**src/rtl/alu_seq_exec_pkg.sv**
```systemverilog
// Shared ALUop encodings, FSM state codes and shift helpers for the sequential ALU.
// The FSM state codes are exported here so benches can decode the unit's state.
package alu_seq_exec_pkg;

    localparam logic [3:0] ALU_ADD    = 4'd0;
    localparam logic [3:0] ALU_SUB    = 4'd1;
    localparam logic [3:0] ALU_SLL    = 4'd2;
    localparam logic [3:0] ALU_SLT    = 4'd3;
    localparam logic [3:0] ALU_SLTU   = 4'd4;
    localparam logic [3:0] ALU_XOR    = 4'd5;
    localparam logic [3:0] ALU_SRL    = 4'd6;
    localparam logic [3:0] ALU_SRA    = 4'd7;
    localparam logic [3:0] ALU_OR     = 4'd8;
    localparam logic [3:0] ALU_AND    = 4'd9;
    localparam logic [3:0] ALU_COPY_B = 4'd10;
    localparam logic [3:0] ALU_XXX    = 4'd15;

    localparam logic [1:0] IDLE  = 2'd0;
    localparam logic [1:0] SHIFT = 2'd1;
    localparam logic [1:0] DONE  = 2'd2;

    typedef enum logic [1:0] {
        SH_LEFT        = 2'd0,
        SH_RIGHT_LOG   = 2'd1,
        SH_RIGHT_ARITH = 2'd2
    } shift_kind_e;

    function automatic logic is_shift_op(input logic [3:0] op);
        return (op == ALU_SLL) || (op == ALU_SRL) || (op == ALU_SRA);
    endfunction

    function automatic shift_kind_e shift_kind(input logic [3:0] op);
        case (op)
            ALU_SRL: return SH_RIGHT_LOG;
            ALU_SRA: return SH_RIGHT_ARITH;
            default: return SH_LEFT;
        endcase
    endfunction

endpackage

```
**src/rtl/alu_seq_shifter.sv**
```systemverilog
// Serial one-bit-per-cycle shifter: shift register, down-counter and last-step flag.
// value_next is the register shifted by one; last is high on the final step.
module alu_seq_shifter
    import alu_seq_exec_pkg::*;
#(
    parameter int WIDTH   = 32,
    parameter int SHAMT_W = 5
) (
    input  logic               clk,
    input  logic               reset,
    input  logic               load,
    input  shift_kind_e        kind,
    input  logic [WIDTH-1:0]   a,
    input  logic [SHAMT_W-1:0] shamt,
    output logic [WIDTH-1:0]   value_next,
    output logic               last
);

    logic [WIDTH-1:0]   shift_reg;
    logic [SHAMT_W-1:0] count_reg;
    shift_kind_e        kind_reg;

    always_ff @(posedge clk) begin
        if (reset) begin
            shift_reg <= '0;
            count_reg <= '0;
            kind_reg  <= SH_LEFT;
        end else if (load) begin
            shift_reg <= a;
            count_reg <= shamt;
            kind_reg  <= kind;
        end else if (count_reg != '0) begin
            shift_reg <= value_next;
            count_reg <= count_reg - SHAMT_W'(1);
        end
    end

    // Per-bit mux: left shifts pull from the bit below, right shifts from the bit above.
    generate
        for (genvar gi = 0; gi < WIDTH; gi++) begin : g_bit
            logic left_src;
            logic right_src;
            if (gi == 0) begin : g_lsb
                assign left_src = 1'b0;
            end else begin : g_mid_l
                assign left_src = shift_reg[gi-1];
            end
            if (gi == WIDTH - 1) begin : g_msb
                assign right_src = (kind_reg == SH_RIGHT_ARITH) ? shift_reg[WIDTH-1] : 1'b0;
            end else begin : g_mid_r
                assign right_src = shift_reg[gi+1];
            end
            assign value_next[gi] = (kind_reg == SH_LEFT) ? left_src : right_src;
        end
    endgenerate

    assign last = (count_reg == SHAMT_W'(1));

endmodule

```
**src/rtl/alu_seq_exec.sv**
```systemverilog
// Sequential ALU execution unit with valid/ready on both sides and serial shifts.
// Define ALU_SEQ_FAST_SHIFT_EN to replace the serial shifter with a single-cycle barrel shifter.
module alu_seq_exec
    import alu_seq_exec_pkg::*;
#(
    parameter int WIDTH   = 32,
    parameter int SHAMT_W = $clog2(WIDTH)
) (
    input  logic             clk,
    input  logic             reset,
    input  logic             in_valid,
    output logic             in_ready,
    input  logic [3:0]       in_aluop,
    input  logic [WIDTH-1:0] in_a,
    input  logic [WIDTH-1:0] in_b,
    output logic             out_valid,
    input  logic             out_ready,
    output logic [WIDTH-1:0] out_result,
    output logic             out_illegal
);

    logic [1:0]         state_reg;
    logic [WIDTH-1:0]   result_reg;
    logic               illegal_reg;
    logic               accept;
    logic [WIDTH-1:0]   op_value;
    logic               op_illegal;
    logic [SHAMT_W-1:0] shamt;
    logic               go_shift;

    assign shamt    = in_b[SHAMT_W-1:0];
    // in_ready is a function of state and out_ready only, never of in_valid.
    assign in_ready = (state_reg == IDLE) || ((state_reg == DONE) && out_ready);
    assign accept   = in_valid && in_ready;

    assign out_valid   = (state_reg == DONE);
    assign out_result  = result_reg;
    assign out_illegal = illegal_reg;

    always_comb begin
        op_value   = '0;
        op_illegal = 1'b0;
        case (in_aluop)
            ALU_ADD:    op_value = in_a + in_b;
            ALU_SUB:    op_value = in_a - in_b;
            ALU_AND:    op_value = in_a & in_b;
            ALU_OR:     op_value = in_a | in_b;
            ALU_XOR:    op_value = in_a ^ in_b;
            ALU_SLT:    op_value[0] = $signed(in_a) < $signed(in_b);
            ALU_SLTU:   op_value[0] = in_a < in_b;
            ALU_COPY_B: op_value = in_b;
`ifdef ALU_SEQ_FAST_SHIFT_EN
            ALU_SLL:    op_value = in_a << shamt;
            ALU_SRL:    op_value = in_a >> shamt;
            ALU_SRA:    op_value = WIDTH'($signed(in_a) >>> shamt);
`else
            // Serial path only finishes here for a zero shift amount.
            ALU_SLL, ALU_SRL, ALU_SRA: op_value = in_a;
`endif
            default:    op_illegal = 1'b1;
        endcase
    end

`ifdef ALU_SEQ_FAST_SHIFT_EN
    assign go_shift = 1'b0;
`else
    logic             shift_load;
    logic             shift_last;
    logic [WIDTH-1:0] shift_value;

    assign shift_load = accept && is_shift_op(in_aluop);
    assign go_shift   = shift_load && (shamt != '0);

    alu_seq_shifter #(
        .WIDTH   (WIDTH),
        .SHAMT_W (SHAMT_W)
    ) u_shifter (
        .clk        (clk),
        .reset      (reset),
        .load       (shift_load),
        .kind       (shift_kind(in_aluop)),
        .a          (in_a),
        .shamt      (shamt),
        .value_next (shift_value),
        .last       (shift_last)
    );
`endif

    always_ff @(posedge clk) begin
        if (reset) begin
            state_reg   <= IDLE;
            result_reg  <= '0;
            illegal_reg <= 1'b0;
        end else begin
            case (state_reg)
                IDLE, DONE: begin
                    if (accept) begin
                        if (go_shift) begin
                            state_reg <= SHIFT;
                        end else begin
                            state_reg   <= DONE;
                            result_reg  <= op_value;
                            illegal_reg <= op_illegal;
                        end
                    end else if ((state_reg == DONE) && out_ready) begin
                        state_reg <= IDLE;
                    end
                end
`ifndef ALU_SEQ_FAST_SHIFT_EN
                SHIFT: begin
                    if (shift_last) begin
                        state_reg   <= DONE;
                        result_reg  <= shift_value;
                        illegal_reg <= 1'b0;
                    end
                end
`endif
                default: state_reg <= IDLE;
            endcase
        end
    end

endmodule

```
**config.mk**
```make
export PLATFORM = asap7
export DESIGN_NAME = alu_seq_exec
export DESIGN_NICKNAME = d
export VERILOG_FILES = /design/src/rtl/alu_seq_exec_pkg.sv /design/src/rtl/alu_seq_shifter.sv /design/src/rtl/alu_seq_exec.sv
export SDC_FILE = /design/constraint.sdc
export NUM_CORES = 1
export LEC_CHECK = 0
export BUFFER_PORTS_ARGS = -buffer_cell BUFx2_ASAP7_75t_R
export CORE_MARGIN = 0.75
export CORE_UTILIZATION = 40
export CORNER = TC
export CTS_CLUSTER_DIAMETER = 20
export DETAILED_ROUTE_END_ITERATION = 8
export HOLD_SLACK_MARGIN = 12.0
export PLACE_DENSITY_LB_ADDON = 0.25
export SLEW_MARGIN = 20
export SYNTH_ARGS = -nofsm -noshare
export SYNTH_HDL_FRONTEND = slang
export SYNTH_SLANG_ARGS = --single-unit
export TNS_END_PERCENT = 50
```
**constraint.sdc**
```tcl
# times in ps, capacitances in fF
create_clock -name clk -period 440 [get_ports clk]
set_input_delay 44 -clock clk [delete_from_list [all_inputs] [get_ports clk]]
set_output_delay 44 -clock clk [all_outputs]
set_load 1 [all_outputs]
```
### Word-level counts from Yosys, hierarchy flattened

Cells that the tools add are included.

* input bits: 72
* output and inout port bits: 35
* flip-flop bits (word level): 74
* logic and storage cells: 105

* multiplexer cells: 54
* bitwise gates (word level): 3
* reductions and logical operators: 19
* add/sub/neg operators: 3
* $lt $le $gt $ge: 2
* eq/ne operators: 18

Operators with widths (count)
* 31-bit one-hot mux with 7 select lines: 1
* 32-bit two-way mux: 5
* 32-bit less-than comparator: 2
* 32-bit one-hot mux with 2 select lines: 1
* 1-bit two-way mux: 37
* 32-bit adder: 1
* 32-bit AND: 1
* 32-bit bitwise OR: 1
* 32-bit subtractor: 1
* 32-bit XOR: 1
* 4-bit by 3-bit equality test with 1-bit output (second input constant): 4
* 4-bit equality test (second input constant): 3
* 11-bit OR reduction: 1
* 5-bit two-way mux: 2
* 5-bit nonzero test: 2
* 1-bit one-hot mux with 9 select lines: 1
* 4-bit by 2-bit equality test with 1-bit output (second input constant): 2
* 2-bit two-way mux: 4
* 2-bit one-hot mux with 2 select lines: 2
* 2-bit inequality test (second input constant): 3
* 5-bit by 1-bit equality test with 1-bit output (second input constant): 1
* 5-bit by 1-bit subtractor with 5-bit output (second input constant): 1
* 2-bit equality test (second input constant): 2
* 4-bit by 1-bit equality test with 1-bit output (second input constant): 1
* 12 further kinds: 19

### Longest topological paths before layout

Gate-level depths: netlist of run 1.

* depth after elaboration: 9
* depth in mapped cells: 14
* gate-level depth less buffers: 13

### By module

Synthesis of run 1 repeated with hierarchy kept, for this count alone.

* cells, all modules: 1306
* area total of the unflattened synthesis: 145.829 µm²

By module, submodules not included
* alu_seq_exec: sequential area each 10.206 µm², times used 1, area an instance 110.531 µm², cells an instance 1045
* alu_seq_shifter: sequential area each 11.372 µm², times used 1, area an instance 35.298 µm², cells an instance 261

### Least setup slack after synthesis of run 1

OpenSTA, ideal clock, no wires.

* kind: in2reg
* from: input port in_a[0]
* to: register result_reg[26], in the netlist out_result[26]
* arrival: 404.4 ps
* setup time: 20.5 ps
* slack: 15.1 ps
* buffers on the path: 1
* required time: 419.5 ps
* cell stages on the path: 14
* path through: BUFx2 > INVx1 > AND2x2 > FAx1 > OR2x2 > OA211x2 > OAI21x1 > NAND2x1 > AOI211x1 > OA21x2 > OA21x2 > XOR2x2 > AO221x1 > AO32x1

* longest elaborated chain between the ends: 5
* elaborated cells on any way between the ends: 6
* those cells by class: add/sub: 2; mux: 4

Ends and longest elaborated chain
* start: declaration: RTL line alu_seq_exec.sv:14 `input logic [WIDTH-1:0] in_a,`
* 32-bit subtractor / 32-bit adder (equally long branches): RTL line alu_seq_exec.sv:45, alu_seq_exec.sv:44
* 31-bit one-hot mux with 7 select lines (*): RTL line alu_seq_exec.sv:43 `case (in_aluop)`
* 32-bit two-way mux (*): RTL line alu_seq_exec.sv:98 `if (go_shift) begin`
* 32-bit two-way mux (*): RTL line alu_seq_exec.sv:97 `if (accept) begin`
* 32-bit one-hot mux with 2 select lines (*): RTL line alu_seq_exec.sv:95 `case (state_reg)`
* end signal: assignment: RTL line alu_seq_exec.sv:102 `result_reg <= op_value;`
* end signal: assignment: RTL line alu_seq_exec.sv:113 `result_reg <= shift_value;`
* end: declaration: RTL line alu_seq_exec.sv:23 `logic [WIDTH-1:0] result_reg;`

Mark *: on every way between the ends. The rest lies on a longest branch, timed or not. The select of a mux whose other input is x is not followed.
A chain may end at the register's enable or synchronous reset.

### Final worst setup path of run 1

* from: register state_reg[0]
* to: register result_reg[19], in the netlist out_result[19]

* longest elaborated chain between the ends: 8
* elaborated cells on any way between the ends: 15
* those cells by class: eq/ne: 5; mux: 1; reduce/logical: 9

Ends and longest elaborated chain
* start: declaration: RTL line alu_seq_exec.sv:22 `logic [1:0] state_reg;`
* start signal: assignment: RTL line alu_seq_exec.sv:91 `state_reg <= IDLE;`
* start signal: assignment: RTL line alu_seq_exec.sv:99 `state_reg <= SHIFT;`
* start signal: assignment: RTL line alu_seq_exec.sv:101 `state_reg <= DONE;`
* 2-bit equality test: RTL line alu_seq_exec.sv:33, alu_seq_exec.sv:95
* 1-bit logical AND: RTL line alu_seq_exec.sv:33 `assign in_ready = (state_reg == IDLE) || ((state_reg == DONE) && out_ready);`
* 1-bit logical OR: RTL line alu_seq_exec.sv:33
* 1-bit logical AND: RTL line alu_seq_exec.sv:34 `assign accept = in_valid && in_ready;`
* 1-bit logical AND: RTL line alu_seq_exec.sv:71 `assign shift_load = accept && is_shift_op(in_aluop);`
* 1-bit logical AND: RTL line alu_seq_exec.sv:72 `assign go_shift = shift_load && (shamt != '0);`
* 2-bit inequality test (no source line)
* 4-bit AND reduction (no source line)

Parallel ways exist; a longest one is shown, timed or not.

==> summary.md, run 1 <==
| Metric | Value |
|---|---|
| Outcome | `completed` |
| CTS tree | `done` |
| Yosys top cell by area | `DFFHQNx1` |
| Worst path cell trace | `INVx1 -> AND2x2 -> BUFx6f -> AOI221x1 -> OA211x2 -> INVx1 -> AO221x1 -> AO32x1` |
| Worst path bufs/invs | `3` |
| Count of input and output buffers | `106` |
| Drt drc | `0` |
| Post-layout util | `43.3%` |
| Synth top area cells | `DFFHQNx1 (14%), AO21x1 (9.6%), OA211x2 (7.1%)` |
| DP Wirelength | `3.76 mm` |
| H-tree depth | `3` |
| Critical path arrival | `419 ps` |
| M3 wire len | `2.19 mm` |
| Library cells used by synthesis | `46` |
| Clock sink count | `74` |
| Final period util | `83.0%` |
| Wirelength per Cell | `2.94 um` |
| DP Worst Slack | `6.90 ps` |
| Drt pass-1 iters | `4` |
| Worst relative slew slack | `25.2%` |
| M2 wire length | `1.90 mm` |
| Leak | `142 nW` |
| Tmin final | `365 ps` |
| Worst-margin pin slew | `239 ps` |
| Worst skew pair latency | `66 ps` |
| Core ar. | `382 sq um` |
| Gr usage total | `12.4%` |
| Vias in the first global route | `12000` |
| Width of the die | `21.2 um` |
| Peak VDD IR | `1.68 mV` |
| Area occupied by multi-input gates | `117 sq um` |
| I/O pin count | `107` |
| CP max FO | `16` |
| Most common cell in the synthesized netlist | `AO21x1` |
| Via count | `14200` |
| Area growth syn-to-layout | `6.42%` |
| Top post-synthesis cells by count | `AO21x1 (170), INVx1 (155), BUFx2 (118)` |
| Final worst setup slack | `74.8 ps` |
| Syn avg cell area | `0.109 sq um` |
| CP delay by family, top | `compound AO/OA/AOI/OAI gates` |
| Critical-path top delay cell | `AND2x2` |
| Clk root buf | `BUFx4` |
| Antenna Nets Post-Route | `0` |
| Non-Filler Instances | `1629` |
| F_max | `2.74 GHz` |
| Synthesized cell area | `155 sq um` |
| Crit-path max cell delay | `65 ps` |
| Dominant synthesized flop cell | `DFFHQNx1` |
| Filler instances | `2143` |
| Worst Setup End Kind | `flop` |
| CP Class | `flop to flop` |
| Most used cell, CP | `INVx1` |
| First-pass GRT wire length | `6.96 mm` |
| Initial DRC Count | `413` |
| Largest net degree at the start of global routing | `71` |
| Die Y | `21.2 um` |
| Clock Skews | `4.63 ps` |
| Placed cell count | `1612` |
| Total congestion overflow | `0` |
| Worst-path clk slew | `27 ps` |
| Starting Density | `40.7%` |
| Fin. max-slew vios | `0` |
| Fin Setup TNS | `0 ps` |
| Max Cap Viol | `0` |
| Nets@finish | `1554` |
| Setup-failing EPs final | `0` |
| Placed cell areas | `163 sq um` |
| Share of cells above drive strength 1 | `43.6%` |
| PostCTS Resize Cnt | `0` |
| Register area | `21.6 sq um` |
| Startpoint class of the critical path | `flop` |
| Drt via density | `8.71` |
| N_diodes | `0` |
| Yosys top cell area share | `13.9%` |
| CTS max path bufs | `2` |
| Seq/Total Area, Yosys | `13.9%` |
| Row cnt | `72` |
| R2R Setup Slk | `75 ps` |
| Fin area | `165 sq um` |
| RSZ-0062 raised after global routing | `no` |
| WP data required | `494 ps` |
| PD cells | `5350 mW/mm^2` |
| Worst min path class | `input port to flop` |
| Async SR Flop Fraction | `0%` |
| Final WL | `4.79 mm` |
| Synth warn | `1` |
| Syn_nets | `1503` |
| Global placement routability congestion | `0.611` |
| Die Area | `450 sq um` |
| Num CTS Buffers | `9` |
| M4 wire length | `624 um` |
| Synthesized flop and latch total | `74` |
| Final Hold Viols | `0` |
| Cells after Synth | `1429` |
per-layer routing:
| metal | global-route usage (%) | vias to the layer above | part of all wire [%] |
|---|---|---|---|
| M7 | 0 | - | 0 |
| M6 | 0 | 0 | 0.021 |
| M5 | 1.87 | 2 | 1.7 |
| M4 | 3.40 | 108 | 13 |
| M3 | 23.5 | 1082 | 46 |
| M2 | 31.3 | 7803 | 40 |
| M1 | - | 5194 | - |
layout by cell type (no fill, tap or decap), drive strengths merged, types with 35 or more instances in the layout:
cell and n:
NAND2 75, AO221 42, OA211 94, AND3 64, DFFHQN 74, BUF 184
OR2 56, OA21 66, XNOR2 35, OR3 49, INV 157, AND2 93
AO21 172, MAJ 54
final timing paths:
path | cells after the start | from | to
setup / recovery | 8 | state_reg[0]$_SDFFE_PP0P_ | out_result[19]$_SDFFE_PP0P_
hold / removal | 2 | in_a[8] | u_shifter.shift_reg[8]$_SDFFE_PP0P_
setup reg to reg | 8 | state_reg[0]$_SDFFE_PP0P_ | out_result[19]$_SDFFE_PP0P_
hold reg to reg | 1 | out_result[21]$_SDFFE_PP0P_ | out_result[21]$_SDFFE_PP0P_
per-stage QoR:
step	hold slack [ps]	power (mW)
after floorplan	50.2	0.651
after global placement	56.4	0.727
after detailed placement	56.4	0.728
after CTS	14.5	0.879
after global routing	13.3	0.910
final	18.1	0.885
kinds of logic after synthesis:
logic type,count (synthesis),synth area share (%)
fa+ha+maj,56,4.83
simple gates,428,25.0
compound gates,519,38.5
flops,74,13.9
buf+inv,286,10.9
xor+xnor,66,6.85
where the power goes:
part	internal [mW]	switching (mW)	total [mW]
sequential	0.229	0.0128	0.242
clock	0.0787	0.0796	0.158
combinational	0.232	0.253	0.485
total	0.539	0.345	0.885
final cells by class:
| cell class | instances | area share (%) |
|---|---|---|
| well taps | 144 | 2.54 |
| inverters | 155 | 4.10 |
| repair buffers | 171 | 8.24 |
| flip-flops and latches | 74 | 13.0 |
| multi-input cells | 1069 | 70.7 |
| clock inverters | 3 | 0.300 |
| clock buffers | 13 | 1.05 |
timing repair:
| item | in CTS | in global routing |
|---|---|---|
| setup buffers | 0 | 0 |
| hold endpoints to repair | 1 | 0 |
| hold buffers | 1 | 0 |
Power figures use the tool's default switching activity.
==> run 2: changes to the inputs <==
==> constraint.sdc (replaced) <==
# times in ps, capacitances in fF
create_clock -name clk -period 320 [get_ports clk]
set_input_delay 32 -clock clk [delete_from_list [all_inputs] [get_ports clk]]
set_output_delay 32 -clock clk [all_outputs]
set_load 1 [all_outputs]
==> run 2 against run 1 <==
  * The flow now finishes with violations (negative setup slack)
  * Power is 49% higher
  * Clock skew shrank 0.58 ps
  * Via count increased by 6.8%
  * Worst setup slack worse by 79 ps
  * Register-to-register slack worse by 63 ps
  * Die area unchanged
  * Clock-buffer cell count unchanged
  * Final cell count rose by 17%
  * Clock power increased by 28%
  * Combinational power is 62% higher
  * Largest power group unchanged
==> summary.md, run 2 (same netlist as run 1, synthesis figures left out) <==
| Metric | Value |
|---|---|
| Outcome | `complete, but fails checks` |
| Violations in the final reports | `negative setup slack` |
| Sequential power share | `25.1%` |
| M3 wire len | `2.24 mm` |
| Worst-margin pin slew | `106 ps` |
| Net load switching power | `0.491 mW` |
| Peak VDD IR | `2.84 mV` |
| Share of cells above drive strength 1 | `52.7%` |
| F_max | `3.08 GHz` |
| R2R Setup Slk | `11 ps` |
| PD cells | `6910 mW/mm^2` |
| Initial DRC Count | `468` |
| Worst Setup End Kind | `flop` |
| Fin Setup TNS | `-6.11 ps` |
| Clock sink count | `74` |
| FF-to-FF path depth | `9` |
| Gr usage total | `12.8%` |
| Final WL | `4.95 mm` |
| Nets@finish | `1827` |
| Starting Density | `40.7%` |
| Worst Hold Depth | `3` |
| Worst setup endpoint | `out_result[26]$_SDFFE_PP0P_` |
| Critical path arrival | `375 ps` |
| Fin area | `191 sq um` |
| M2 wire length | `1.88 mm` |
| Final Power | `1.32 mW` |
| Final period util | `101%` |
| Final Hold Viols | `0` |
| Row cnt | `72` |
| Leak | `179 nW` |
| Count of input and output buffers | `106` |
| Internal power | `0.831 mW` |
| Width of the die | `21.2 um` |
| Clock power share | `15.3%` |
| Setup-failing EPs final | `3` |
| Clock Skews | `4.05 ps` |
| CTS tree | `done` |
| DP Wirelength | `4.11 mm` |
| Fin. max-slew vios | `0` |
| Drt via density | `7.97` |
| Gate power share | `59.6%` |
| Placed cell areas | `188 sq um` |
| Worst min path class | `input port to flop` |
| H-tree depth | `3` |
| Core ar. | `382 sq um` |
| Area growth syn-to-layout | `23.2%` |
| Worst skew pair latency | `64 ps` |
| Max Cap Viol | `0` |
| I/O pin count | `107` |
| M4 wire length | `731 um` |
| CP Class | `input port to flop` |
| Critical R2R Launch | `state_reg[0]$_SDFFE_PP0P_` |
| Largest net degree at the start of global routing | `52` |
| CTS max path bufs | `2` |
| Most common cell after layout, fill and taps aside | `BUFx3` |
| Wirelength per Cell | `2.60 um` |
| Clk root buf | `BUFx4` |
| Global placement routability congestion | `0.632` |
| Final worst setup slack | `-4.21 ps` |
| Total congestion overflow | `0` |
| First-pass GRT wire length | `7.29 mm` |
| RSZ-0062 raised after global routing | `yes` |
| Die Area | `450 sq um` |
| Most frequent cells in the layout | `BUFx3 (298), AO21x1 (170), INVx1 (151), BUFx2 (108), OA211x2 (94)` |
| Drt pass-1 iters | `4` |
| Vias in the first global route | `13200` |
| Tmin final | `324 ps` |
| Antenna Nets Post-Route | `0` |
| Startpoint class of the critical path | `input port` |
| R2R Path End | `out_result[0]$_SDFFE_PP0P_` |
| Die Y | `21.2 um` |
| CP max FO | `4` |
| Via count | `15200` |
| Worst relative slew slack | `67.0%` |
| Switching Share | `37.1%` |
| Worst-path clk slew | `25 ps` |
| Crit path from | `in_a[0]` |
| N_diodes | `0` |
| Num CTS Buffers | `9` |
| DP Worst Slack | `-87.9 ps` |
| Drt drc | `0` |
| WP data required | `371 ps` |
==> run 2: how the worst min path moves through the flow <==
| stage | end | startpoint | slack [ps] |
|---|---|---|---|
| floorplan | state_reg[1]$_SDFFE_PP0P_ | out_ready | 45 |
| global placement | out_result[21]$_SDFFE_PP0P_ | out_result[21]$_SDFFE_PP0P_ | 57 |
| detailed placement | out_result[28]$_SDFFE_PP0P_ | out_result[28]$_SDFFE_PP0P_ | 56 |
| CTS | state_reg[1]$_SDFFE_PP0P_ | reset | 14 |
| global route | state_reg[1]$_SDFFE_PP0P_ | reset | 14 |
| finish | state_reg[1]$_SDFFE_PP0P_ | reset | 17 |
==> run 2: repair_timing <==
item,CTS,global route
resized for setup,6,7
cloned,0,0
hold endpoints to repair,4,0
setup buffers,4,4
pin swaps,17,30
hold buffers,5,0
setup endpoints to repair,7,13
==> run 2: per-layer routing <==
layer | vias to the layer above | part of all wire (%) | global-route usage, %
M5 | 2 | 2.0 | 2.06
M2 | 8176 | 38 | 32.3
M6 | 0 | 0.040 | 0
M7 | - | 0 | 0
M4 | 103 | 15 | 3.43
M3 | 1130 | 45 | 24.5
M1 | 5741 | - | -
==> run 2: cell type report <==
cell class                 instances  area, sq um
multi-input combinational       1069          117
clock inverter                     3        0.219
fill                            2118          191
clock buffer                      13         1.66
timing repair buffer             444         39.7
inverter                         155         6.88
tap                              144         4.20
sequential                        74         21.6
==> run 2: power groups by stage <==
stage / Clock, mW / Combinational, mW / Sequential, mW
final: 0.202 / 0.788 / 0.333
after CTS: 0.203 / 0.779 / 0.332
after global routing: 0.212 / 0.816 / 0.334
after global placement: 0 / 0.770 / 0.344
after floorplan: 0 / 0.560 / 0.340
after detailed placement: 0 / 0.773 / 0.344
==> run 2: critical path, cell delays in order <==
cell and delay [ps]:
BUFx12f 13, INVx5 6, AND2x4 18, FAx1 31
OR2x2 30, OA211x2 29, OAI21x1 21, NAND2x1 24
AOI211x1 28, OA21x2 33, OA21x2 26, XOR2x2 32
AO221x1 23, AO32x1 24
==> run 2: through the flow <==
step / cells / hold WS, ps / utilization [%]
2_1_floorplan: 1429 / 44.8 / -
3_3_place_gp: 1873 / 57.0 / 49.2
3_5_place_dp: 1873 / 56.4 / 49.2
4_1_cts: 1898 / 14.1 / 49.9
5_1_grt: 1902 / 14.1 / 50.1
6_report: 1902 / 17.0 / 50.1
==> run 3: changes to the inputs <==
--- a/config.mk
+++ b/config.mk
@@ -12,7 +12,7 @@
 export CTS_CLUSTER_DIAMETER = 20
 export DETAILED_ROUTE_END_ITERATION = 8
 export HOLD_SLACK_MARGIN = 12.0
-export PLACE_DENSITY_LB_ADDON = 0.25
+export PLACE_DENSITY = 0.66
 export SLEW_MARGIN = 20
 export SYNTH_ARGS = -nofsm -noshare
 export SYNTH_HDL_FRONTEND = slang
==> run 3 against run 2 <==
  * The flow still finishes with violations (negative setup slack)
  * Sequential power about the same
  * Critical path depth fell by 2
  * Maximum frequency increased by 0.90%
  * Worst hold slack got worse by 2.0 ps
  * Highest routed layer is now M5
==> summary.md, run 3 (same netlist as run 1, synthesis figures left out) <==
| Metric | Value |
|---|---|
| Outcome | `complete, but fails checks` |
| Violations in the final reports | `negative setup slack` |
| Worst-path clk slew | `24 ps` |
| N_diodes | `0` |
| Clock Skews | `4.62 ps` |
| Hold WS | `15.0 ps` |
| WP data required | `378 ps` |
| R2R Path End | `out_result[0]$_SDFFE_PP0P_` |
| Vias in the first global route | `13200` |
| Critical path arrival | `380 ps` |
| First-pass GRT wire length | `7.11 mm` |
| Final Hold Viols | `0` |
| Worst skew pair latency | `65 ps` |
| Fin area | `190 sq um` |
| CP Class | `input port to flop` |
| Hold_sp | `in_a[28]` |
| Placed cell count | `1860` |
| Via count | `15100` |
| Width of the die | `21.2 um` |
| Die Area | `450 sq um` |
| Initial DRC Count | `389` |
| DP Wirelength | `3.97 mm` |
| Most frequent cells in the layout | `BUFx3 (287), AO21x1 (170), INVx1 (151), BUFx2 (111), OA211x2 (94)` |
| Wirelength per Cell | `2.53 um` |
| Max Cap Viol | `0` |
| Startpoint class of the critical path | `input port` |
| Final period util | `100%` |
| Clk root buf | `BUFx4` |
| I/O pin count | `107` |
| Antenna Nets Post-Route | `0` |
| Clock sink count | `74` |
| Final Power | `1.29 mW` |
| Post-layout util | `49.7%` |
| CTS tree | `done` |
| Min-Delay Endpoint | `u_shifter.shift_reg[28]$_SDFFE_PP0P_` |
| Num CTS Buffers | `9` |
| Non-Filler Instances | `1892` |
| Most common cell after layout, fill and taps aside | `BUFx3` |
| R2R Setup Slk | `16 ps` |
| Drt via density | `8.01` |
| Worst Setup End Kind | `flop` |
| Drt pass-1 iters | `4` |
| FF-to-FF path depth | `9` |
| PD cells | `6800 mW/mm^2` |
| Nets@finish | `1817` |
| Fin. max-slew vios | `0` |
| Worst-margin pin slew | `92.6 ps` |
| Total congestion overflow | `0` |
| Share of cells above drive strength 1 | `52.5%` |
| Largest net degree at the start of global routing | `45` |
| Worst min path class | `input port to flop` |
| Worst relative slew slack | `71.1%` |
| CP max FO | `6` |
| Area growth syn-to-layout | `22.3%` |
| Die Y | `21.2 um` |
| Drt drc | `0` |
| Placed cell areas | `187 sq um` |
| Final WL | `4.79 mm` |
| H-tree depth | `3` |
| CTS max path bufs | `2` |
| Core ar. | `382 sq um` |
| Worst Hold Depth | `2` |
| Leak | `177 nW` |
| Final worst setup slack | `-1.32 ps` |
| RSZ-0062 raised after global routing | `yes` |
| Setup-failing EPs final | `2` |
| Critical R2R Launch | `state_reg[0]$_SDFFE_PP0P_` |
| Global placement routability congestion | `0.667` |
| Gr usage total | `12.4%` |
| Count of input and output buffers | `106` |
| Row cnt | `72` |
| Tmin final | `321 ps` |
| Peak VDD IR | `2.27 mV` |
| Starting Density | `40.7%` |
| F_max | `3.11 GHz` |
## run 3: cell count changes in the layout (fill, tap and decap cells not counted)
cell and delta:
BUFx10 +1, BUFx2 +3, BUFx24 -1, BUFx3 -11, AO221x1 -1, BUFx6f -5
BUFx4f +2, AO221x2 +1, INVx3 +1
## run 3: what timing repair did
action	4_1_cts	5_1_grt
endpoints found under the hold margin	5	1
hold buffers	6	1
cloned	0	0
endpoints found under the setup margin	9	12
setup buffers	5	4
pin swaps	27	11
resized for setup	7	9
## run 3: per-stage QoR
stage	setup WS (ps)	setup TNS, ps
floorplan	-74.1	-953
global placement	-82.0	-1584
CTS	0.164	0
global route	-8.02	-26.0
finish	-1.32	-1.87
detailed placement	-84.9	-1645
## run 3: power by group
group / internal (mW) / switching, mW / total (mW)
Combinational: 0.413 / 0.367 / 0.780
Clock: 0.0774 / 0.103 / 0.180
Sequential: 0.315 / 0.0170 / 0.332
## run 3: routing by layer
| metal | track usage (%) | vias to the layer above | routed length, um |
|---|---|---|---|
| M1 | - | 5720 | - |
| M2 | 31.2 | 8046 | 1740 |
| M3 | 23.7 | 1264 | 2170 |
| M4 | 2.86 | 116 | 750 |
| M5 | 2.48 | 0 | 118 |
| M6 | 0 | 0 | 0 |
| M7 | 0 | - | 0 |
## run 3: how the worst max path moves through the flow
stage / start / end / slack (ps) / depth (start not counted)
floorplan: in_a[0] / out_result[26]$_SDFFE_PP0P_ / -74 / 14
global placement: in_a[0] / out_result[26]$_SDFFE_PP0P_ / -82 / 14
detailed placement: in_a[0] / out_result[26]$_SDFFE_PP0P_ / -85 / 14
CTS: in_b[4] / out_result[25]$_SDFFE_PP0P_ / 0.2 / 12
global route: in_a[0] / out_result[30]$_SDFFE_PP0P_ / -8 / 15
finish: in_a[1] / out_result[30]$_SDFFE_PP0P_ / -1 / 12
## run 3: worst max-delay path, stage by stage
cell     delay [ps]
BUFx2            19
BUFx4f           23
FAx1             32
OAI21x1          21
AO221x1          38
AO221x1          32
AO221x2          41
AO21x1           32
AND4x1           21
OR4x1            32
AO21x1           23
AO32x1           31
## run 3: layout make-up
| type | instances | area [sq um] |
|---|---|---|
| Multi-Input combinational cell | 1069 | 117 |
| Clock buffer | 12 | 1.31 |
| Fill cell | 2083 | 192 |
| Inverter | 155 | 6.88 |
| Tap cell | 144 | 4.20 |
| Timing Repair Buffer | 434 | 38.5 |
| Sequential cell | 74 | 21.6 |
| Clock inverter | 4 | 0.292 |
